Note: the PDK is modified. The flow below ran on IHP SG13G2 with a modified .lib file, in which the cells' delays, pin capacitances and power were randomly rescaled. The results are therefore not those of the original IHP SG13G2. The other PDK files (.lef, .gds, wire RC) are unchanged.

==> src/rtl/rom_fifo_ctrl.sv <==
// Stream-to-rom FIFO controller: owns the write/read pointers and occupancy for an
// external dual-port rom and presents the queued words as a valid/ready stream.
module rom_fifo_ctrl #(
  parameter int ADDR_W = 6,
  parameter int DATA_W = 10
) (
  input  logic              clk,
  input  logic              rst,
  input  logic              in_valid,
  output logic              in_ready,
  input  logic [DATA_W-1:0] in_data,
  output logic              out_valid,
  input  logic              out_ready,
  output logic [DATA_W-1:0] out_data,
  output logic [ADDR_W:0]   count,
  output logic              full,
  output logic              empty,
  output logic              mem_write,
  output logic              mem_read,
  output logic [ADDR_W-1:0] mem_addr_w,
  output logic [ADDR_W-1:0] mem_addr_r,
  output logic [DATA_W-1:0] mem_datain,
  input  logic [DATA_W-1:0] mem_dataout
);

  localparam logic [ADDR_W:0] LP_DEPTH = (ADDR_W+1)'(2**ADDR_W);
  localparam logic [ADDR_W:0] LP_ONE   = (ADDR_W+1)'(1);

  logic [ADDR_W-1:0] r_wr_ptr;
  logic [ADDR_W-1:0] r_rd_ptr;
  logic [ADDR_W:0]   r_count;
  logic              r_out_valid;

  logic w_full;
  logic w_push;
  logic w_pop;

  assign w_full = (r_count == LP_DEPTH);
  assign w_push = in_valid & ~w_full;
  // The output stage is the rom's own dataout register, so a read may only be
  // issued when that register is free or being drained this cycle.
  assign w_pop  = (r_count != '0) & (~r_out_valid | out_ready);

  always_ff @(posedge clk or posedge rst) begin
    if (rst) begin
      r_wr_ptr    <= '0;
      r_rd_ptr    <= '0;
      r_count     <= '0;
      r_out_valid <= 1'b0;
    end else begin
      if (w_push) r_wr_ptr <= r_wr_ptr + 1'b1;
      if (w_pop)  r_rd_ptr <= r_rd_ptr + 1'b1;
      case ({w_push, w_pop})
        2'b10:   r_count <= r_count + LP_ONE;
        2'b01:   r_count <= r_count - LP_ONE;
        default: r_count <= r_count;
      endcase
      r_out_valid <= w_pop | (r_out_valid & ~out_ready);
    end
  end

  assign in_ready   = ~w_full;
  assign out_valid  = r_out_valid;
  assign out_data   = mem_dataout;
  assign count      = r_count;
  assign full       = w_full;
  assign empty      = (r_count == '0) & ~r_out_valid;
  assign mem_write  = w_push;
  assign mem_read   = w_pop;
  assign mem_addr_w = r_wr_ptr;
  assign mem_addr_r = r_rd_ptr;
  assign mem_datain = in_data;

endmodule
==> config.mk <==
export PLATFORM = ihp-sg13g2
export DESIGN_NAME = rom_fifo_ctrl
export DESIGN_NICKNAME = d
export VERILOG_FILES = /design/src/rtl/rom_fifo_ctrl.sv
export SDC_FILE = /design/constraint.sdc
export NUM_CORES = 1
export LEC_CHECK = 0
export BUFFER_PORTS_ARGS = -buffer_cell sg13g2_buf_2
export CAP_MARGIN = 20
export CORE_MARGIN = 35
export CORE_UTILIZATION = 49
export DETAILED_ROUTE_END_ITERATION = 8
export GPL_TIMING_DRIVEN = 0
export LIB_FILES = /design/modified/sg13g2_stdcell_typ_1p20V_25C.lib
export MAX_ROUTING_LAYER = Metal4
export PLACE_DENSITY = 0.86
export SLEW_MARGIN = 20
export SYNTH_ARGS = -nofsm -noshare
export SYNTH_HDL_FRONTEND = slang
export SYNTH_SLANG_ARGS = --single-unit
==> constraint.sdc <==
create_clock -name clk -period 1 [get_ports clk]
set_input_delay 0.2 -clock clk [delete_from_list [all_inputs] [get_ports clk]]
set_output_delay 0.2 -clock clk [all_outputs]
set_load 0.1 [all_outputs]
==> ihp-sg13g2_excerpts/config.mk <==
# Excerpt of ihp-sg13g2/config.mk
# A value set with ?= is a default, which the design's own settings replace.
export DONT_USE_CELLS += \
sg13g2_lgcp_1 \
sg13g2_sighold \
sg13g2_slgcp_1 \
sg13g2_dfrbp_2
export IO_PLACER_V ?= Metal2
export IO_PLACER_H ?= Metal3
export CORE_MARGIN ?= 17.5
export PLACE_DENSITY ?= 0.65
export MIN_ROUTING_LAYER    ?= Metal2
export MAX_ROUTING_LAYER    ?= Metal5
==> ihp-sg13g2_excerpts/tech.lef <==
# Excerpt of ihp-sg13g2/lef/sg13g2_tech.lef
LAYER Metal1
  TYPE ROUTING ;
  DIRECTION HORIZONTAL ;
  PITCH 0.42 ;
  WIDTH 0.16 ;
END Metal1
LAYER Metal2
  TYPE ROUTING ;
  DIRECTION VERTICAL ;
  PITCH 0.48 ;
  WIDTH 0.20 ;
END Metal2
LAYER Metal3
  TYPE ROUTING ;
  DIRECTION HORIZONTAL ;
  PITCH 0.42 ;
  WIDTH 0.20 ;
END Metal3
LAYER Metal4
  TYPE ROUTING ;
  DIRECTION VERTICAL ;
  PITCH 0.48 ;
  WIDTH 0.20 ;
END Metal4
LAYER Metal5
  TYPE ROUTING ;
  DIRECTION HORIZONTAL ;
  PITCH 0.42 ;
  WIDTH 0.20 ;
END Metal5
# Excerpt of ihp-sg13g2/lef/sg13g2_stdcell.lef
SITE CoreSite
  CLASS CORE ;
  SIZE 0.48 BY 3.78 ;
END CoreSite
==> ihp-sg13g2_excerpts/setRC.tcl <==
# Excerpt of ihp-sg13g2/setRC.tcl
# kohm/um and pF/um, for estimates until the routed wires are extracted.
set_layer_rc -layer Metal2 -resistance 2.53519E-03 -capacitance 1.69121E-04
set_layer_rc -layer Metal3 -resistance 1.54329E-03 -capacitance 1.82832E-04
set_layer_rc -layer Metal4 -resistance 6.31424E-04 -capacitance 1.66454E-04
set_layer_rc -layer Metal5 -resistance 6.84051E-04 -capacitance 8.57431E-05
set_wire_rc -signal -resistance 2.07259E-03 -capacitance 1.73072E-04
set_wire_rc -clock -resistance 2.48603E-03 -capacitance 1.44812E-04
==> ihp-sg13g2_excerpts/modified/cells.lib <==
/* modified .lib (not the original values) */
/* Excerpt of the modified library that the flow read. Cells: for some kinds of gate, the type with
   the most total area after synthesis of the first run. Some cells of the worst setup path after
   layout of the first run are included. Some of that path's arcs have their delay table, with only
   the index points near the path's slews and loads. Further tables are examples, with their first
   few index points only. Other cells, attributes and tables are omitted. */
/* /design/modified/sg13g2_stdcell_typ_1p20V_25C.lib (modified) */
library (sg13g2_stdcell_typ_1p20V_25C) {
  delay_model : table_lookup;
  capacitive_load_unit (1,pf);
  leakage_power_unit : "1pW";
  time_unit : "1ns";
  voltage_unit : "1V";
  nom_voltage : 1.2;
  power_lut_template (POWER_7x7ds1) {
    variable_1 : input_transition_time;
    variable_2 : total_output_net_capacitance;
  }
  lu_table_template (TIMING_DELAY_7x7ds1) {
    variable_1 : input_net_transition;
    variable_2 : total_output_net_capacitance;
  }
  power_lut_template (passive_POWER_7x1ds1) {
    variable_1 : input_transition_time;
  }
  cell (sg13g2_a21oi_2) {
    area : 14.5152;
    cell_leakage_power : 130.499;
    pin (Y) {
      direction : "output";
      function : "!((A1*A2)+B1)";
      max_capacitance : 0.6;
      timing () {
        related_pin : "A1";
        timing_sense : negative_unate;
        timing_type : combinational;
        cell_rise (TIMING_DELAY_7x7ds1) {
          index_1 ("0.0186, 0.0966, 0.174");
          index_2 ("0.001, 0.0468, 0.078");
          values ( \
            "0.0388472, 0.162453, 0.244792", \
            "0.0612411, 0.191913, 0.27467", \
            "0.073018, 0.216599, 0.300397" \
          );
        }
      }
    }
    pin (A1) {
      direction : "input";
      capacitance : 0.00528987;
      rise_capacitance : 0.00523988;
      fall_capacitance : 0.00533984;
    }
    pin (A2) {
      direction : "input";
      capacitance : 0.00553305;
      rise_capacitance : 0.00561594;
      fall_capacitance : 0.00545017;
    }
    pin (B1) {
      direction : "input";
      capacitance : 0.0051325;
      rise_capacitance : 0.0052613;
      fall_capacitance : 0.00500369;
    }
  }
  cell (sg13g2_and2_1) {
    area : 9.072;
    cell_leakage_power : 114.216;
    pin (X) {
      direction : "output";
      function : "(A*B)";
      max_capacitance : 0.3;
      timing () {
        related_pin : "A";
        timing_sense : positive_unate;
        timing_type : combinational;
        cell_fall (TIMING_DELAY_7x7ds1) {
          index_1 ("0.0186, 0.0966");
          index_2 ("0.001, 0.0234");
          values ( \
            "0.0310093, 0.0617639", \
            "0.0494656, 0.080987" \
          );
        }
      }
    }
    pin (A) {
      direction : "input";
      capacitance : 0.00180522;
      rise_capacitance : 0.0018065;
      fall_capacitance : 0.00180393;
    }
    pin (B) {
      direction : "input";
      capacitance : 0.00180065;
      rise_capacitance : 0.00183854;
      fall_capacitance : 0.00176275;
    }
  }
  cell (sg13g2_buf_1) {
    area : 7.2576;
    cell_leakage_power : 103.698;
    pin (X) {
      direction : "output";
      function : "A";
      max_capacitance : 0.3;
      internal_power () {
        related_pin : "A";
        rise_power (POWER_7x7ds1) {
          index_1 ("0.0186, 0.0966");
          index_2 ("0.001, 0.0234");
          values ( \
            "0.00548584, 0.00587944", \
            "0.00522533, 0.00554795" \
          );
        }
      }
    }
    pin (A) {
      direction : "input";
      capacitance : 0.00149384;
      rise_capacitance : 0.0015132;
      fall_capacitance : 0.00147447;
    }
  }
  cell (sg13g2_buf_8) {
    area : 23.5872;
    pin (X) {
      direction : "output";
      function : "A";
      max_capacitance : 2.4;
      timing () {
        related_pin : "A";
        timing_sense : positive_unate;
        timing_type : combinational;
        cell_fall (TIMING_DELAY_7x7ds1) {
          index_1 ("0.0186, 0.0966");
          index_2 ("0.001, 0.1872");
          values ( \
            "0.0403461, 0.0822938", \
            "0.0641267, 0.106849" \
          );
        }
      }
    }
    pin (A) {
      direction : "input";
      capacitance : 0.00565341;
      rise_capacitance : 0.00574784;
      fall_capacitance : 0.005559;
    }
  }
  cell (sg13g2_dfrbpq_1) {
    area : 48.9888;
    cell_leakage_power : 377.782;
    pin (Q) {
      direction : "output";
      function : "IQ";
      max_capacitance : 0.3;
    }
    pin (CLK) {
      direction : "input";
      capacitance : 0.00199417;
      rise_capacitance : 0.00213793;
      fall_capacitance : 0.00182645;
      internal_power () {
        rise_power (passive_POWER_7x1ds1) {
          index_1 ("0.0186, 0.0966, 0.174");
          values ( \
            "0.0102735, 0.00991427, 0.00993882" \
          );
        }
      }
    }
    pin (D) {
      direction : "input";
      capacitance : 0.00102213;
      rise_capacitance : 0.00101486;
      fall_capacitance : 0.0010294;
    }
    pin (RESET_B) {
      direction : "input";
      capacitance : 0.0036624;
      rise_capacitance : 0.00366954;
      fall_capacitance : 0.00365643;
    }
    ff (IQ,IQN) {
      clear : "RESET_B'";
      clocked_on : "CLK";
      next_state : "D";
    }
  }
  cell (sg13g2_dfrbpq_2) {
    area : 50.8032;
    pin (Q) {
      direction : "output";
      function : "IQ";
      max_capacitance : 0.6;
      timing () {
        related_pin : "CLK";
        timing_sense : non_unate;
        timing_type : rising_edge;
        cell_fall (TIMING_DELAY_7x7ds1) {
          index_1 ("0.0186, 0.0966, 0.174");
          index_2 ("0.001, 0.0468");
          values ( \
            "0.115089, 0.158127", \
            "0.141017, 0.184005", \
            "0.158485, 0.201469" \
          );
        }
      }
    }
    pin (CLK) {
      direction : "input";
      capacitance : 0.00200092;
      rise_capacitance : 0.00214493;
      fall_capacitance : 0.00183291;
    }
    pin (D) {
      direction : "input";
      capacitance : 0.00102476;
      rise_capacitance : 0.0010176;
      fall_capacitance : 0.00103193;
    }
    pin (RESET_B) {
      direction : "input";
      capacitance : 0.00369412;
      rise_capacitance : 0.00370158;
      fall_capacitance : 0.0036879;
    }
    ff (IQ,IQN) {
      clear : "RESET_B'";
      clocked_on : "CLK";
      next_state : "D";
    }
  }
  cell (sg13g2_inv_1) {
    area : 5.4432;
    cell_leakage_power : 49.7725;
    pin (Y) {
      direction : "output";
      function : "!(A)";
      max_capacitance : 0.3;
    }
    pin (A) {
      direction : "input";
      capacitance : 0.00260938;
      rise_capacitance : 0.00265647;
      fall_capacitance : 0.0025623;
    }
  }
  cell (sg13g2_inv_8) {
    area : 18.144;
    pin (Y) {
      direction : "output";
      function : "!(A)";
      max_capacitance : 2.4;
      timing () {
        related_pin : "A";
        timing_sense : negative_unate;
        timing_type : combinational;
        cell_fall (TIMING_DELAY_7x7ds1) {
          index_1 ("0.0186, 0.0966");
          index_2 ("0.001, 0.1872");
          values ( \
            "0.0133872, 0.0607441", \
            "0.0261112, 0.0990242" \
          );
        }
      }
    }
    pin (A) {
      direction : "input";
      capacitance : 0.0204301;
      rise_capacitance : 0.0207954;
      fall_capacitance : 0.0200649;
    }
  }
  cell (sg13g2_mux2_2) {
    area : 19.9584;
    cell_leakage_power : 197.947;
    pin (X) {
      direction : "output";
      function : "(!S*A0)+(S*A1)";
      max_capacitance : 0.6;
      timing () {
        related_pin : "A0";
        timing_sense : positive_unate;
        timing_type : combinational;
        cell_rise (TIMING_DELAY_7x7ds1) {
          index_1 ("0.0186, 0.0966");
          index_2 ("0.001, 0.0468");
          values ( \
            "0.0675086, 0.125822", \
            "0.0957667, 0.154415" \
          );
        }
      }
    }
    pin (A0) {
      direction : "input";
      capacitance : 0.00185729;
      rise_capacitance : 0.00188374;
      fall_capacitance : 0.00183084;
    }
    pin (A1) {
      direction : "input";
      capacitance : 0.00192643;
      rise_capacitance : 0.00195297;
      fall_capacitance : 0.00189989;
    }
    pin (S) {
      direction : "input";
      capacitance : 0.00337826;
      rise_capacitance : 0.00340936;
      fall_capacitance : 0.00334715;
    }
  }
  cell (sg13g2_nand2_1) {
    area : 7.2576;
    cell_leakage_power : 71.4961;
    pin (Y) {
      direction : "output";
      function : "!(A*B)";
      max_capacitance : 0.3;
    }
    pin (A) {
      direction : "input";
      capacitance : 0.00271277;
      rise_capacitance : 0.00275198;
      fall_capacitance : 0.00267357;
    }
    pin (B) {
      direction : "input";
      capacitance : 0.00279943;
      rise_capacitance : 0.00291027;
      fall_capacitance : 0.00268859;
    }
  }
  cell (sg13g2_nand2_2) {
    area : 10.8864;
    pin (Y) {
      direction : "output";
      function : "!(A*B)";
      max_capacitance : 0.6;
      timing () {
        related_pin : "B";
        timing_sense : negative_unate;
        timing_type : combinational;
        cell_fall (TIMING_DELAY_7x7ds1) {
          index_1 ("0.0186, 0.0966, 0.174");
          index_2 ("0.001, 0.0468");
          values ( \
            "0.0224717, 0.089234", \
            "0.0384282, 0.114003", \
            "0.0473866, 0.135141" \
          );
        }
      }
    }
    pin (A) {
      direction : "input";
      capacitance : 0.00525612;
      rise_capacitance : 0.00534317;
      fall_capacitance : 0.00516909;
    }
    pin (B) {
      direction : "input";
      capacitance : 0.00537034;
      rise_capacitance : 0.00559517;
      fall_capacitance : 0.00514551;
    }
  }
  cell (sg13g2_nor3_1) {
    area : 9.072;
    cell_leakage_power : 77.0181;
    pin (Y) {
      direction : "output";
      function : "!(A+B+C)";
      max_capacitance : 0.3;
    }
    pin (A) {
      direction : "input";
      capacitance : 0.00298087;
      rise_capacitance : 0.00294043;
      fall_capacitance : 0.0030213;
    }
    pin (B) {
      direction : "input";
      capacitance : 0.00299204;
      rise_capacitance : 0.00298252;
      fall_capacitance : 0.00300156;
    }
    pin (C) {
      direction : "input";
      capacitance : 0.00286977;
      rise_capacitance : 0.00294642;
      fall_capacitance : 0.00279313;
    }
  }
  cell (sg13g2_nor3_2) {
    area : 16.3296;
    pin (Y) {
      direction : "output";
      function : "!(A+B+C)";
      max_capacitance : 0.6;
      timing () {
        related_pin : "B";
        timing_sense : negative_unate;
        timing_type : combinational;
        cell_rise (TIMING_DELAY_7x7ds1) {
          index_1 ("0.0186, 0.0966");
          index_2 ("0.001, 0.0468");
          values ( \
            "0.0407594, 0.169719", \
            "0.0562235, 0.188047" \
          );
        }
      }
    }
    pin (A) {
      direction : "input";
      capacitance : 0.00570209;
      rise_capacitance : 0.00563697;
      fall_capacitance : 0.00576722;
    }
    pin (B) {
      direction : "input";
      capacitance : 0.00569428;
      rise_capacitance : 0.00569265;
      fall_capacitance : 0.00569591;
    }
    pin (C) {
      direction : "input";
      capacitance : 0.00551613;
      rise_capacitance : 0.00568572;
      fall_capacitance : 0.00534653;
    }
  }
  cell (sg13g2_o21ai_1) {
    area : 9.072;
    cell_leakage_power : 106.378;
    pin (Y) {
      direction : "output";
      function : "!((A1+A2)*B1)";
      max_capacitance : 0.3;
      timing () {
        related_pin : "A1";
        timing_sense : negative_unate;
        timing_type : combinational;
        cell_rise (TIMING_DELAY_7x7ds1) {
          index_1 ("0.0186, 0.0966");
          index_2 ("0.001, 0.0234, 0.039");
          values ( \
            "0.0554784, 0.18561, 0.274717", \
            "0.0791391, 0.212507, 0.301848" \
          );
        }
      }
    }
    pin (A1) {
      direction : "input";
      capacitance : 0.00252866;
      rise_capacitance : 0.00259813;
      fall_capacitance : 0.00245919;
    }
    pin (A2) {
      direction : "input";
      capacitance : 0.00250545;
      rise_capacitance : 0.00264566;
      fall_capacitance : 0.00236525;
    }
    pin (B1) {
      direction : "input";
      capacitance : 0.00240722;
      rise_capacitance : 0.00247472;
      fall_capacitance : 0.00233973;
    }
  }
  cell (sg13g2_or2_1) {
    area : 9.072;
    cell_leakage_power : 91.916;
    pin (X) {
      direction : "output";
      function : "(A+B)";
      max_capacitance : 0.3;
      timing () {
        related_pin : "A";
        timing_sense : positive_unate;
        timing_type : combinational;
        cell_rise (TIMING_DELAY_7x7ds1) {
          index_1 ("0.0186, 0.0966, 0.174");
          index_2 ("0.001, 0.0234, 0.039");
          values ( \
            "0.055803, 0.121118, 0.164116", \
            "0.0925951, 0.158428, 0.201479", \
            "0.116322, 0.183015, 0.226026" \
          );
        }
      }
    }
    pin (A) {
      direction : "input";
      capacitance : 0.00185156;
      rise_capacitance : 0.00184448;
      fall_capacitance : 0.00185864;
    }
    pin (B) {
      direction : "input";
      capacitance : 0.00172284;
      rise_capacitance : 0.00176172;
      fall_capacitance : 0.00168395;
    }
  }
  cell (sg13g2_xnor2_1) {
    area : 14.5152;
    cell_leakage_power : 159.709;
    pin (Y) {
      direction : "output";
      function : "!(A^B)";
      max_capacitance : 0.3;
      timing () {
        related_pin : "A";
        timing_sense : non_unate;
        timing_type : combinational;
        cell_rise (TIMING_DELAY_7x7ds1) {
          index_1 ("0.0186, 0.0966, 0.174");
          index_2 ("0.001, 0.0234");
          values ( \
            "0.0364454, 0.124898", \
            "0.0548983, 0.146451", \
            "0.0663616, 0.165066" \
          );
        }
      }
      internal_power () {
        related_pin : "B";
        rise_power (POWER_7x7ds1) {
          index_1 ("0.0186, 0.0966");
          index_2 ("0.001, 0.0234");
          values ( \
            "0.00604554, 0.00602042", \
            "0.00578928, 0.00590909" \
          );
        }
      }
    }
    pin (A) {
      direction : "input";
      capacitance : 0.00393525;
      rise_capacitance : 0.00395849;
      fall_capacitance : 0.00391202;
    }
    pin (B) {
      direction : "input";
      capacitance : 0.00356182;
      rise_capacitance : 0.00357673;
      fall_capacitance : 0.00354691;
    }
  }
}
(results with the modified .lib)
Word level (Yosys, flattened, before mapping)
Index checks and enable logic that the tools add are counted.
{"block": "totals", "output_inout_bits": 45, "reg_bits": 20, "inputBits": 24, "word_cells": 24}
{"block": "classes", "add_sub_neg": 4, "n_bitwise": 9, "n_eq_ne": 3, "reduce_logical": 3, "n_mux": 1}
{"op": "7-bit one-hot mux with 2 select lines", "count": 1}
{"op": "6-bit by 1-bit adder with 6-bit output (second input constant)", "count": 2}
{"op": "7-bit by 1-bit adder with 7-bit output (second input constant)", "count": 1}
{"op": "7-bit == test (second input constant)", "count": 1}
{"op": "7-bit logical NOT", "count": 1}
{"op": "7-bit nonzero test", "count": 1}
{"op": "7-bit by 1-bit subtractor with 7-bit output (second input constant)", "count": 1}
{"op": "1-bit bitwise AND", "count": 4}
{"op": "1-bit NOT", "count": 3}
{"op": "2-bit by 1-bit == test with 1-bit output (second input constant)", "count": 1}
{"op": "2-bit == test (second input constant)", "count": 1}
{"op": "1-bit OR", "count": 2}
{"op": "2-bit nonzero test", "count": 1}

Depth between registers and ports, before layout
Gate-level depths: netlist of the first run.
{"block": "depth", "word_depth": 5, "depth_mapped": 9, "ltp_nobuf": 7}

Worst setup path before layout of the first run
No wires, ideal clock.
{"block": "synth_timing", "path_type": "register to register", "startpoint": "reg r_count[3] (netlist: count[3])", "endpoint": "reg r_count[1] (netlist: count[1])", "path_stages_with_launch": 10, "setup_ps": 86, "setup_slack_ps": -305, "t_required_ps": 914, "arrival_ps": 1220, "period_less_slack_ps": 1305, "path_buffers": 2, "path_cell_list": "dfrbpq_1 -> buf_8 -> nor3_1 -> nand2_2 -> nor2_2 -> inv_2 -> and2_1 -> buf_8 -> o21ai_1 -> xor2_1"}
{"block": "synth_between", "elab_chain_cells": 5, "elab_cells_between_ends": 9, "classes_between": "3 x eq/ne; 1 x mux; 3 x bitwise; 2 x reduce/logical"}
{"item": "start: declaration", "line_no": "31", "source": "logic [ADDR_W:0] r_count;"}
{"item": "start signal: assignment", "line_no": "54", "source": "2'b10: r_count <= r_count + LP_ONE;"}
{"item": "start signal: assignment", "line_no": "55", "source": "2'b01: r_count <= r_count - LP_ONE;"}
{"item": "start signal: assignment", "line_no": "56", "source": "default: r_count <= r_count;"}
{"item": "7-bit == test *", "line_no": "38", "source": "assign w_full = (r_count == LP_DEPTH);"}
{"item": "via full", "line_no": "16", "source": "output logic full,"}
{"item": "1-bit NOT *"}
{"item": "via in_ready", "line_no": "10", "source": "output logic in_ready,"}
{"item": "1-bit bitwise AND *", "line_no": "39", "source": "assign w_push = in_valid & ~w_full;"}
{"item": "via mem_write", "line_no": "18", "source": "output logic mem_write,"}
{"item": "2-bit by 1-bit == test with 1-bit output / 2-bit == test (equally long branches)", "line_no": "53", "source": "case ({w_push, w_pop})"}
{"item": "7-bit one-hot mux with 2 select lines / 2-bit nonzero test (equally long branches)"}
The timed path passes the listed nets; every way through them passes the cells marked *.
A chain may end at the register's enable or synchronous reset.

Worst setup path in the final report of the first run
{"block": "layout_timing", "startpoint": "reg r_count[0] (netlist: count[0])", "endpoint": "out mem_write"}
{"block": "layout_between", "elab_chain_cells": 3}
{"item": "7-bit == test", "line_no": "38"}
{"item": "1-bit NOT", "line_no": "39"}
{"item": "1-bit bitwise AND", "line_no": "39"}
{"item": "end: declaration", "line_no": "18"}
Every way passes these cells.

Use of the excerpt's cells after synthesis of the first run
{"cell": "dfrbpq_1", "count": 20, "total_area_um2": 979.8}
{"cell": "xnor2_1", "count": 12, "total_area_um2": 174.2}
{"cell": "buf_1", "count": 20, "total_area_um2": 145.2}
{"cell": "o21ai_1", "count": 8, "total_area_um2": 72.6}
{"cell": "buf_8", "count": 3, "total_area_um2": 70.8}
{"cell": "nand2_1", "count": 9, "total_area_um2": 65.3}
{"cell": "nor3_1", "count": 4, "total_area_um2": 36.3}
{"cell": "inv_1", "count": 4, "total_area_um2": 21.8}
{"cell": "mux2_2", "count": 1, "total_area_um2": 20.0}
{"cell": "and2_1", "count": 2, "total_area_um2": 18.1}
{"cell": "or2_1", "count": 2, "total_area_um2": 18.1}
{"cell": "nor3_2", "count": 1, "total_area_um2": 16.3}
{"cell": "a21oi_2", "count": 1, "total_area_um2": 14.5}
{"cell": "nand2_2", "count": 1, "total_area_um2": 10.9}
{"cell": "other types (16)", "count": 33, "total_area_um2": 375.6}
{"cell": "all cells", "count": 121, "total_area_um2": 2039.4}

Worst setup path after layout of the first run, arc by arc
With extracted wires. A load is pins plus wire; the timer also models wire resistance, so a delay can differ from the table's value at that load.
{"block": "layout_launch", "path_type": "register to output", "launch_clk_at_ns": 0.1021}
{"cell": "dfrbpq_2", "pins": "CLK to Q", "edges": "rise to fall", "wire_delay_in_ns": 0.0000, "input_slew_ns": 0.0313, "fanout": 2, "output_load_pF": 0.0109, "cell_delay_ns": 0.1286}
{"cell": "buf_8", "pins": "A to X", "edges": "fall to fall", "wire_delay_in_ns": 0.0001, "input_slew_ns": 0.0209, "fanout": 7, "output_load_pF": 0.0280, "cell_delay_ns": 0.0471}
{"cell": "nor3_2", "pins": "B to Y", "edges": "fall to rise", "wire_delay_in_ns": 0.0001, "input_slew_ns": 0.0163, "fanout": 4, "output_load_pF": 0.0213, "cell_delay_ns": 0.0972}
{"cell": "nand2_2", "pins": "B to Y", "edges": "rise to fall", "wire_delay_in_ns": 0.0003, "input_slew_ns": 0.1022, "fanout": 4, "output_load_pF": 0.0243, "cell_delay_ns": 0.0778}
{"cell": "nor2_2", "pins": "A to Y", "edges": "fall to rise", "wire_delay_in_ns": 0.0003, "input_slew_ns": 0.0592, "fanout": 2, "output_load_pF": 0.0245, "cell_delay_ns": 0.0788}
{"cell": "inv_8", "pins": "A to Y", "edges": "rise to fall", "wire_delay_in_ns": 0.0002, "input_slew_ns": 0.0737, "fanout": 4, "output_load_pF": 0.0193, "cell_delay_ns": 0.0288}
{"cell": "and2_1", "pins": "A to X", "edges": "fall to fall", "wire_delay_in_ns": 0.0002, "input_slew_ns": 0.0188, "fanout": 1, "output_load_pF": 0.0115, "cell_delay_ns": 0.0454}
{"cell": "buf_16", "pins": "A to X", "edges": "fall to fall", "wire_delay_in_ns": 0.0001, "input_slew_ns": 0.0249, "fanout": 7, "output_load_pF": 0.0328, "cell_delay_ns": 0.0459}
{"cell": "buf_4", "pins": "A to X", "edges": "fall to fall", "wire_delay_in_ns": 0.0004, "input_slew_ns": 0.0142, "fanout": 1, "output_load_pF": 0.1037, "cell_delay_ns": 0.0818}
{"block": "layout_path_end", "arrival_ns": 0.7372, "t_required_ns": 0.8000, "setup_slack_ns": 0.0628}

(results with the modified .lib)
==> flow_summary_export.csv, run 1 <==
group,metric,value,unit
final_layout,regArea,994.3,sq um
critical_path,r2r_start,"count[0]$_DFFE_PP0P_",
critical_path,crit_path_start_kind,"flip-flop",
power,p_leak,97.53,nW
detailed_routing,routed_wirelength,5549,um
cts,insertion_delay,0.10,ns
yosys,yosysTopAreaCell,"dfrbpq_1",
yosys,netlist_area,2039,sq um
critical_path,worstSetupPathType,"reg2out",
global_routing,grt_pass1_vias,967,
critical_path,end_kind,"output pin",
sta,finalCriticalPeriod,0.9372,ns
place,io_buffers,47,
final_layout,antenna-diode-count,0,
yosys,netlist_top_cells_area,"dfrbpq_1 (48%), xnor2_1 (8.5%), buf_1 (7.1%), xor2_1 (5.0%), o21ai_1 (3.6%)",
power,peakVddDrop,9.289,mV
flow_run,maxCapViolCount,0,
critical_path,reg2reg_setup_slack,0.23,ns
global_routing,grt_antenna_before_repair,0,
sta,worst_slew_pin_slew,0.1621,ns
detailed_routing,via_count,913,
cts,tritoncts,"built",
floorplanning,fp.dieW,134.5,um
cts,htreeDepth,2,
final_layout,multiInputGateArea,812.9,sq um
global_routing,grt_start_max_net_pins,9,
place,dpl-instance-area,2542,sq um
critical_path,crit_fanout,7,
final_layout,n_fill_cell,192,
floorplanning,tap_cells,0,
worst_hold_path,holdCritPathClass,"reg2reg",
yosys,syn_nets,145,
critical_path,startpoint,"count[0]$_DFFE_PP0P_",
cts,cts.sinks,20,
sta,setup_viol,0,
yosys,synth_cell_types,30,
final_layout,layout.cells.non_filler,178,
yosys,synth.avg_cell_area,16.85,sq um
cts,root_buffer,"buf_2",
worst_hold_path,hold_start,"mem_addr_r[5]$_DFFE_PP0P_",
place,place_congestion,0.8108,
floorplanning,die-area,18090,sq um
cts,cts_setup_buffers,0,
yosys,syn_inst,121,
cts,cts_buffer_depth,2,
sta,fin_crit_sh,93.72,%
global_routing,grt_overflow,0,
sta,relSlewSlack,93.54,%
sta,hold_viol_final,0,
sta,max_freq,1067,MHz
yosys,ys_seq_area_share,48.04,%
global_routing,grt_usage,5.729,%
sta,drv_fanout,0,
floorplanning,core-area,3890,sq um
detailed_routing,vias_per_cell,5.129,
detailed_routing,drtIter0Drc,42,
yosys,ys.flop_type,"dfrbpq_1",
detailed_routing,drc,0,
sta,finalMaxSlewViolations,0,
place,dp_cells,171,
cts,clkTransAtPathRegs,0.03,ns
cts,numCtsBuffers,5,
yosys,yosysWarnings,1,
final_layout,syn_to_final_growth,27.85,%
floorplanning,rows,16,
detailed_routing,final_antenna_net_count,0,
place,hpwl,4910,um
floorplanning,num_io_pins,69,
sta,whs,0.1794,ns
sta,fin_skew,0.005769,ns
sta,rsz0062_at_grt,"no",
detailed_routing,wl_per_cell,31.17,um
yosys,synthTopCellsByCount,"buf_1 (20), dfrbpq_1 (20), xnor2_1 (12)",
floorplanning,dieHeight,134.5,um
global_routing,grt_pass1_wl,7783,um
floorplanning,start_util,52.43,%
yosys,synth-seq-cells,20,
yosys,synthDominantCellAreaShare,48.04,%
cts,hold_buffers,0,
detailed_routing,dr.pass1.iters,4,
status,status,"finished clean",
power,power.density,1592,nW/um^2
critical_path,critPathArrivalTime,0.74,ns
final_layout,finalNetCount,202,
final_layout,final_area,2607,sq um
critical_path,crit_required,0.80,ns
final_layout,drive_gt1_share,42.13,%
==> final cells by class <==
cell class / instances / area share (%)
Multi-Input combinational cell: 72 / 31.18
Timing Repair Buffer: 50 / 17.40
Sequential cell: 20 / 38.14
Clock buffer: 7 / 2.296
Buffer: 24 / 9.464
Inverter: 5 / 1.531
==> cell usage in the layout, fill, tap and decap left out, types with 5 or more instances in the layout <==
cell type | synthesis | final
buf_1 | 20 | 25
buf_2 | 1 | 52
dfrbpq_1 | 20 | 12
dfrbpq_2 | 0 | 8
nand2_1 | 9 | 9
nand3_1 | 5 | 5
o21ai_1 | 8 | 8
xnor2_1 | 12 | 12
xor2_1 | 7 | 7
==> through the flow <==
step | total power [mW] | util, % | setup WS (ns) | TNS [ns]
after global routing | 4.327 | 67.02 | 0.006634 | 0
after global placement | 3.888 | 64.79 | 0.1394 | 0
after CTS | 4.191 | 66.88 | 0.008661 | 0
final | 4.150 | 67.02 | 0.06282 | 0
after detailed placement | 3.939 | 65.35 | 0.1267 | 0
after floorplan | 3.469 | - | -0.1082 | -0.6669
==> flip-flops by register name, indices dropped and copies added (netlist names) <==
register	flops
count	7
out_valid	1
mem_addr_r	6
mem_addr_w	6
==> layer usage <==
layer / global-route usage, % / wire [um] / up-vias
Metal5: - / 0 / -
Metal4: 0 / 35 / 0
Metal3: 7.916 / 2934 / 10
Metal2: 8.686 / 2579 / 397
Metal1: - / - / 506
==> path summary, 6_finish.rpt <==
kind	end	cells after the start
max	mem_write	8
min	mem_addr_r[5]$_DFFE_PP0P_	1
max reg2reg	count[1]$_DFFE_PP0P_	9
min reg2reg	mem_addr_r[5]$_DFFE_PP0P_	1
max in group asynchronous	count[3]$_DFFE_PP0P_	4
min in group asynchronous	mem_addr_w[4]$_DFFE_PP0P_	3
==> worst max-delay path, cell delays in order (launching register included) <==
cell,delay (ns)
dfrbpq_2,0.13
buf_8,0.05
nor3_2,0.10
nand2_2,0.08
nor2_2,0.08
inv_8,0.03
and2_1,0.05
buf_16,0.05
buf_4,0.08
==> cells by family after synthesis <==
group	count (synthesis)	synth area share (%)
and+or+nand+nor	42	20.28
buffers and inverters	29	12.46
DFF	20	48.04
xor gates and xnor gates	19	13.52
AOI/OAI and AO/OA	10	4.715
muxes	1	0.9786
==> what timing repair did <==
action | in CTS | in global routing
hold endpoints to repair | 0 | 0
gates resized for setup | 0 | 1
endpoints found under the setup margin | 0 | 1
==> where the power goes <==
part,switching [mW],total [mW],internal [mW]
sequential,0.214,1.71,1.49
combinational,1.71,2.19,0.489
clock,0.133,0.250,0.117
total,2.05,4.15,2.10
Power figures use the tool's default switching activity.
==> run 2: changes to the inputs <==
--- a/config.mk
+++ b/config.mk
@@ -14,6 +14,7 @@
 export LIB_FILES = /design/modified/sg13g2_stdcell_typ_1p20V_25C.lib
 export MAX_ROUTING_LAYER = Metal4
 export PLACE_DENSITY = 0.86
+export REMOVE_ABC_BUFFERS = 1
 export SLEW_MARGIN = 20
 export SYNTH_ARGS = -nofsm -noshare
 export SYNTH_HDL_FRONTEND = slang
(results with the modified .lib)
==> run 2 against run 1 <==
  * First-iteration DRC count is 93% higher
  * Critical path depth down 2
  * Wire length fell by 28%
  * Utilization fell by 12 points
  * Flip-flop and latch count stayed put
  * Clock skew down 0.0010 ns
  * Critical path type unchanged
==> flow_summary_export.csv, run 2 (synthesized netlist as in run 1, its figures left out) <==
group,metric,value,unit
status,status,"finished clean",
critical_path,r2r_cells,5,
sta,finalMaxSlewViolations,0,
final_layout,syn_to_final_growth,4.715,%
flow_run,maxCapViolCount,0,
sta,finalCriticalPeriod,0.9224,ns
cts,hold_buffers,0,
critical_path,cp_top_family,"simple AND/OR/NAND/NOR gates",
global_routing,grt_pass1_wl,5911,um
critical_path,crit_path_start_kind,"flip-flop",
cts,tritoncts,"built",
sta,fin_crit_sh,92.24,%
sta,setup_viol,0,
place,dp_cells,128,
final_layout,final_cell_mix,"buf_2 (33), dfrbpq_1 (20), xnor2_1 (12), nand2_1 (9), o21ai_1 (8)",
detailed_routing,metal3WireLength,1843,um
floorplanning,dieHeight,134.5,um
worst_hold_path,hold_start,"mem_addr_w[5]$_DFFE_PP0P_",
critical_path,cp_slowest_cell,"dfrbpq_1",
critical_path,rr_endpoint,"mem_addr_r[5]$_DFFE_PP0P_",
floorplanning,tap_cells,0,
global_routing,grt_overflow,0,
floorplanning,start_util,52.43,%
power,power.density,1789,nW/um^2
detailed_routing,vias_per_cell,6.053,
final_layout,layout.cells.non_filler,133,
detailed_routing,drc,0,
global_routing,grt_usage,4.205,%
detailed_routing,dr.pass1.iters,4,
final_layout,antenna-diode-count,0,
floorplanning,rows,16,
critical_path,startpoint,"count[1]$_DFFE_PP0P_",
critical_path,crit_required,0.80,ns
critical_path,worstSetupPathType,"reg2out",
critical_path,cp_num_cells,6,
worst_hold_path,hold_path_depth,1,
critical_path,critPathBufInv,2,
place,io_buffers,28,
floorplanning,num_io_pins,69,
detailed_routing,final_antenna_net_count,0,
critical_path,end_kind,"output pin",
sta,fin_skew,0.004757,ns
detailed_routing,via_count,805,
power,p_leak,119.2,nW
floorplanning,core-area,3890,sq um
worst_hold_path,holdPathEnd,"mem_addr_w[5]$_DFFE_PP0P_",
sta,hold_viol_final,0,
detailed_routing,wl_per_cell,29.95,um
global_routing,grt_antenna_before_repair,0,
final_layout,largest_reg_flops,7,
power,peakVddDrop,8.933,mV
final_layout,drive_gt1_share,32.33,%
place,dpl-instance-area,2090,sq um
final_layout,finalNetCount,159,
critical_path,r2r_start,"count[3]$_DFFE_PP0P_",
cts,numCtsBuffers,5,
critical_path,reg2reg_setup_slack,0.21,ns
sta,setup_ws,0.07755,ns
global_routing,grt_start_max_net_pins,9,
sta,fin_setup_tns,0,ns
floorplanning,fp.dieW,134.5,um
critical_path,critPathMaxStageDelay,0.15,ns
cts,htreeDepth,2,
final_layout,final_util,54.90,%
cts,cts-resized-gates,0,
sta,rsz0062_at_grt,"no",
sta,relSlewSlack,94.16,%
final_layout,final_area,2136,sq um
power,finalPower,3.821,mW
sta,whs,0.1787,ns
detailed_routing,metal2_length,2116,um
final_layout,n_fill_cell,221,
place,place_congestion,0.6338,
cts,cts.sinks,20,
critical_path,critPathArrivalTime,0.72,ns
cts,root_buffer,"buf_2",
detailed_routing,metal4_length,24,um
worst_hold_path,holdCritPathClass,"reg2reg",
sta,max_freq,1084,MHz
place,hpwl,3230,um
sta,drv_fanout,0,
floorplanning,die-area,18090,sq um
final_layout,final_common_cell,"buf_2",
global_routing,grt_pass1_vias,874,
critical_path,crit_fanout,7,
critical_path,crit_chain,"nor3_2 > nand2_2 > nor2_2 > inv_2 > and2_1 > buf_2",
cts,cts_buffer_depth,2,
sta,worst_slew_pin_slew,0.1465,ns
cts,insertion_delay,0.11,ns
cts,clkTransAtPathRegs,0.03,ns
detailed_routing,routed_wirelength,3983,um
detailed_routing,drtIter0Drc,81,
cts,cts_setup_buffers,0,
place,dp_worst_setup_slack,0.1628,ns
[run 2: power by group]
group          total [mW]  internal, mW  switching [mW]
Combinational        1.88         0.377            1.50
Clock               0.228        0.0954           0.132
Sequential           1.72          1.47           0.249
[run 2: area by class of cell]
| class | count | area (sq um) | area share, % |
|---|---|---|---|
| clock buffers | 5 | 45.36 | 2.124 |
| repair buffers | 31 | 275.8 | 12.91 |
| inverters | 5 | 29.03 | 1.359 |
| flip-flops and latches | 20 | 979.8 | 45.88 |
| multi-input cells | 72 | 805.6 | 37.72 |
[run 2: worst max path at each step]
stage | end | slack [ns]
3_3_place_gp | mem_addr_r[5]$_DFFE_PP0P_ | 0.19
3_5_place_dp | mem_addr_r[5]$_DFFE_PP0P_ | 0.16
5_1_grt | mem_write | 0.02
6_report | mem_write | 0.08
4_1_cts | mem_write | 0.07
2_1_floorplan | count[1]$_DFFE_PP0P_ | -0.39
[run 2: per-layer routing]
layer / share of wire [%] / up-vias / global-route usage, %
Metal2: 53 / 383 / 7.159
Metal4: 0.60 / 0 / 0
Metal5: 0 / - / -
Metal1: - / 416 / -
Metal3: 46 / 6 / 5.191
==> run 3: changes to the inputs <==
--- a/config.mk
+++ b/config.mk
@@ -13,7 +13,7 @@
 export GPL_TIMING_DRIVEN = 0
 export LIB_FILES = /design/modified/sg13g2_stdcell_typ_1p20V_25C.lib
 export MAX_ROUTING_LAYER = Metal4
-export PLACE_DENSITY = 0.86
+export PLACE_DENSITY_LB_ADDON = 0.3
 export REMOVE_ABC_BUFFERS = 1
 export SLEW_MARGIN = 20
 export SYNTH_ARGS = -nofsm -noshare
(results with the modified .lib)
==> run 3 against run 2 <==
  * Setup slack improved by 0.018 ns
  * Non-clock buffer count unchanged
  * Fmax is 2.0% higher
  * Utilization increased by 0.14 points
  * Wire length shrank 1.1%
  * Combinational power barely moved
  * Hold slack got worse by 0.0029 ns
  * Critical path type unchanged
  * Largest power group unchanged
  * Highest routed layer unchanged
==> flow_summary_export.csv, run 3 (synthesized netlist as in run 1, its figures left out) <==
group,metric,value,unit
status,status,"finished clean",
detailed_routing,dr.pass1.iters,4,
detailed_routing,metal4_length,31,um
sta,hold_viol_final,0,
detailed_routing,metal2_length,1962,um
detailed_routing,vias_per_cell,5.962,
detailed_routing,via_count,793,
flow_run,maxCapViolCount,0,
detailed_routing,routed_wirelength,3939,um
place,io_buffers,28,
global_routing,grt_use_metal4,0,%
final_layout,syn_to_final_growth,4.982,%
final_layout,largest_reg_flops,7,
final_layout,finalNetCount,159,
critical_path,worstSetupPathType,"reg2out",
sta,fin_skew,0.004906,ns
sta,relSlewSlack,94.13,%
global_routing,grt_overflow,0,
critical_path,crit_chain,"nor3_2 > nand2_2 > nor2_2 > inv_2 > and2_1 > buf_4",
detailed_routing,wl_per_cell,29.62,um
cts,hold_buffers,0,
critical_path,critPathMaxStageDelay,0.17,ns
floorplanning,dieHeight,134.5,um
place,dp_worst_setup_slack,0.1810,ns
cts,clkTransAtPathRegs,0.03,ns
power,power.density,1781,nW/um^2
cts,htreeDepth,2,
critical_path,cp_top_family,"simple AND/OR/NAND/NOR gates",
floorplanning,die-area,18090,sq um
sta,worst_slew_pin_slew,0.1473,ns
critical_path,cp_slowest_cell,"dfrbpq_1",
final_layout,final_util,55.04,%
worst_hold_path,hold_start,"mem_addr_w[5]$_DFFE_PP0P_",
global_routing,grt_start_max_net_pins,9,
cts,cts_buffer_depth,2,
detailed_routing,drtIter0Drc,44,
critical_path,critPathBufInv,2,
power,p_leak,118.9,nW
detailed_routing,metal3WireLength,1945,um
critical_path,crit_required,0.80,ns
cts,insertion_delay,0.11,ns
detailed_routing,drc,0,
sta,rsz0062_at_grt,"no",
critical_path,crit_fanout,8,
final_layout,drive_gt1_share,32.33,%
final_layout,antenna-diode-count,0,
floorplanning,num_io_pins,69,
global_routing,grt_antenna_before_repair,0,
sta,setup_viol,0,
cts,tritoncts,"built",
worst_hold_path,holdPathEnd,"mem_addr_w[5]$_DFFE_PP0P_",
critical_path,r2r_cells,5,
detailed_routing,final_antenna_net_count,0,
sta,max_freq,1106,MHz
global_routing,gr-max-usage-layer,"Metal2",
cts,root_buffer,"buf_2",
global_routing,grt_pass1_vias,882,
place,place_congestion,0.6531,
critical_path,critPathArrivalTime,0.70,ns
critical_path,crit_path_start_kind,"flip-flop",
sta,finalMaxSlewViolations,0,
critical_path,reg2reg_setup_slack,0.24,ns
floorplanning,fp.dieW,134.5,um
cts,cts-resized-gates,0,
sta,whs,0.1758,ns
cts,cts.sinks,20,
global_routing,grt_pass1_wl,5839,um
floorplanning,core-area,3890,sq um
place,hpwl,3093,um
global_routing,grt_use_metal2,6.533,%
sta,finalCriticalPeriod,0.9045,ns
final_layout,final_cell_mix,"buf_2 (32), dfrbpq_1 (20), xnor2_1 (12), nand2_1 (9), o21ai_1 (8)",
power,peakVddDrop,5.697,mV
cts,cts_setup_buffers,0,
critical_path,r2r_start,"count[3]$_DFFE_PP0P_",
global_routing,grt_usage,4.174,%
final_layout,final_common_cell,"buf_2",
sta,setup_ws,0.09552,ns
sta,fin_crit_sh,90.45,%
floorplanning,rows,16,
floorplanning,tap_cells,0,
floorplanning,start_util,52.43,%
sta,drv_fanout,0,
critical_path,rr_endpoint,"mem_addr_r[5]$_DFFE_PP0P_",
worst_hold_path,holdCritPathClass,"reg2reg",
cts,numCtsBuffers,5,
worst_hold_path,hold_path_depth,1,
critical_path,end_kind,"output pin",
global_routing,grtUsagemetal3,5.606,%
==> run 3: changes by cell type in the layout (fill, tap and decap cells not counted) <==
cell,before,now
buf_4,0,1
buf_2,33,32
==> run 3: metrics by stage <==
step	area, sq um	total power, mW	TNS (ns)	cells
floorplan	1814	3.199	-3.624	97
global placement	2068	3.599	0	125
finish	2141	3.812	0	133
detailed placement	2090	3.626	0	128
CTS	2136	3.867	0	133
global route	2141	4.004	0	133
==> run 3: where the power goes <==
part | internal, mW | switching (mW)
Clock | 0.0956 | 0.139
Combinational | 0.378 | 1.48
Sequential | 1.47 | 0.247
Total | 1.94 | 1.87
==> run 3: layout make-up <==
cell class	count	area [sq um]
timing repair buffer	31	281.2
multi-input combinational	72	805.6
clock buffer	5	45.36
sequential	20	979.8
fill	221	1749
inverter	5	29.03
==> run 3: how the worst max path moves through the flow <==
stage          cells past startpoint  slack (ns)                   end                 start
6_report                           6         0.1             mem_write  count[0]$_DFFE_PP0P_
3_3_place_gp                       6        0.19             mem_write  count[1]$_DFFE_PP0P_
5_1_grt                            6        0.02             mem_write  count[1]$_DFFE_PP0P_
2_1_floorplan                      7       -0.39  count[1]$_DFFE_PP0P_  count[1]$_DFFE_PP0P_
3_5_place_dp                       6        0.18             mem_write  count[0]$_DFFE_PP0P_
4_1_cts                            6        0.05             mem_write  count[1]$_DFFE_PP0P_
==> run 3: routing by layer <==
layer | vias up | part of all wire, %
Metal4 | 0 | 0.79
Metal1 | 416 | -
Metal3 | 8 | 49
Metal2 | 369 | 50
Metal5 | - | 0
==> run 3: worst register-to-register path, stage by stage (launching register included) <==
cell	delay (ns)
dfrbpq_1	0.18
nor4_2	0.05
a21oi_2	0.14
nand4_1	0.13
or2_1	0.13
xnor2_1	0.05
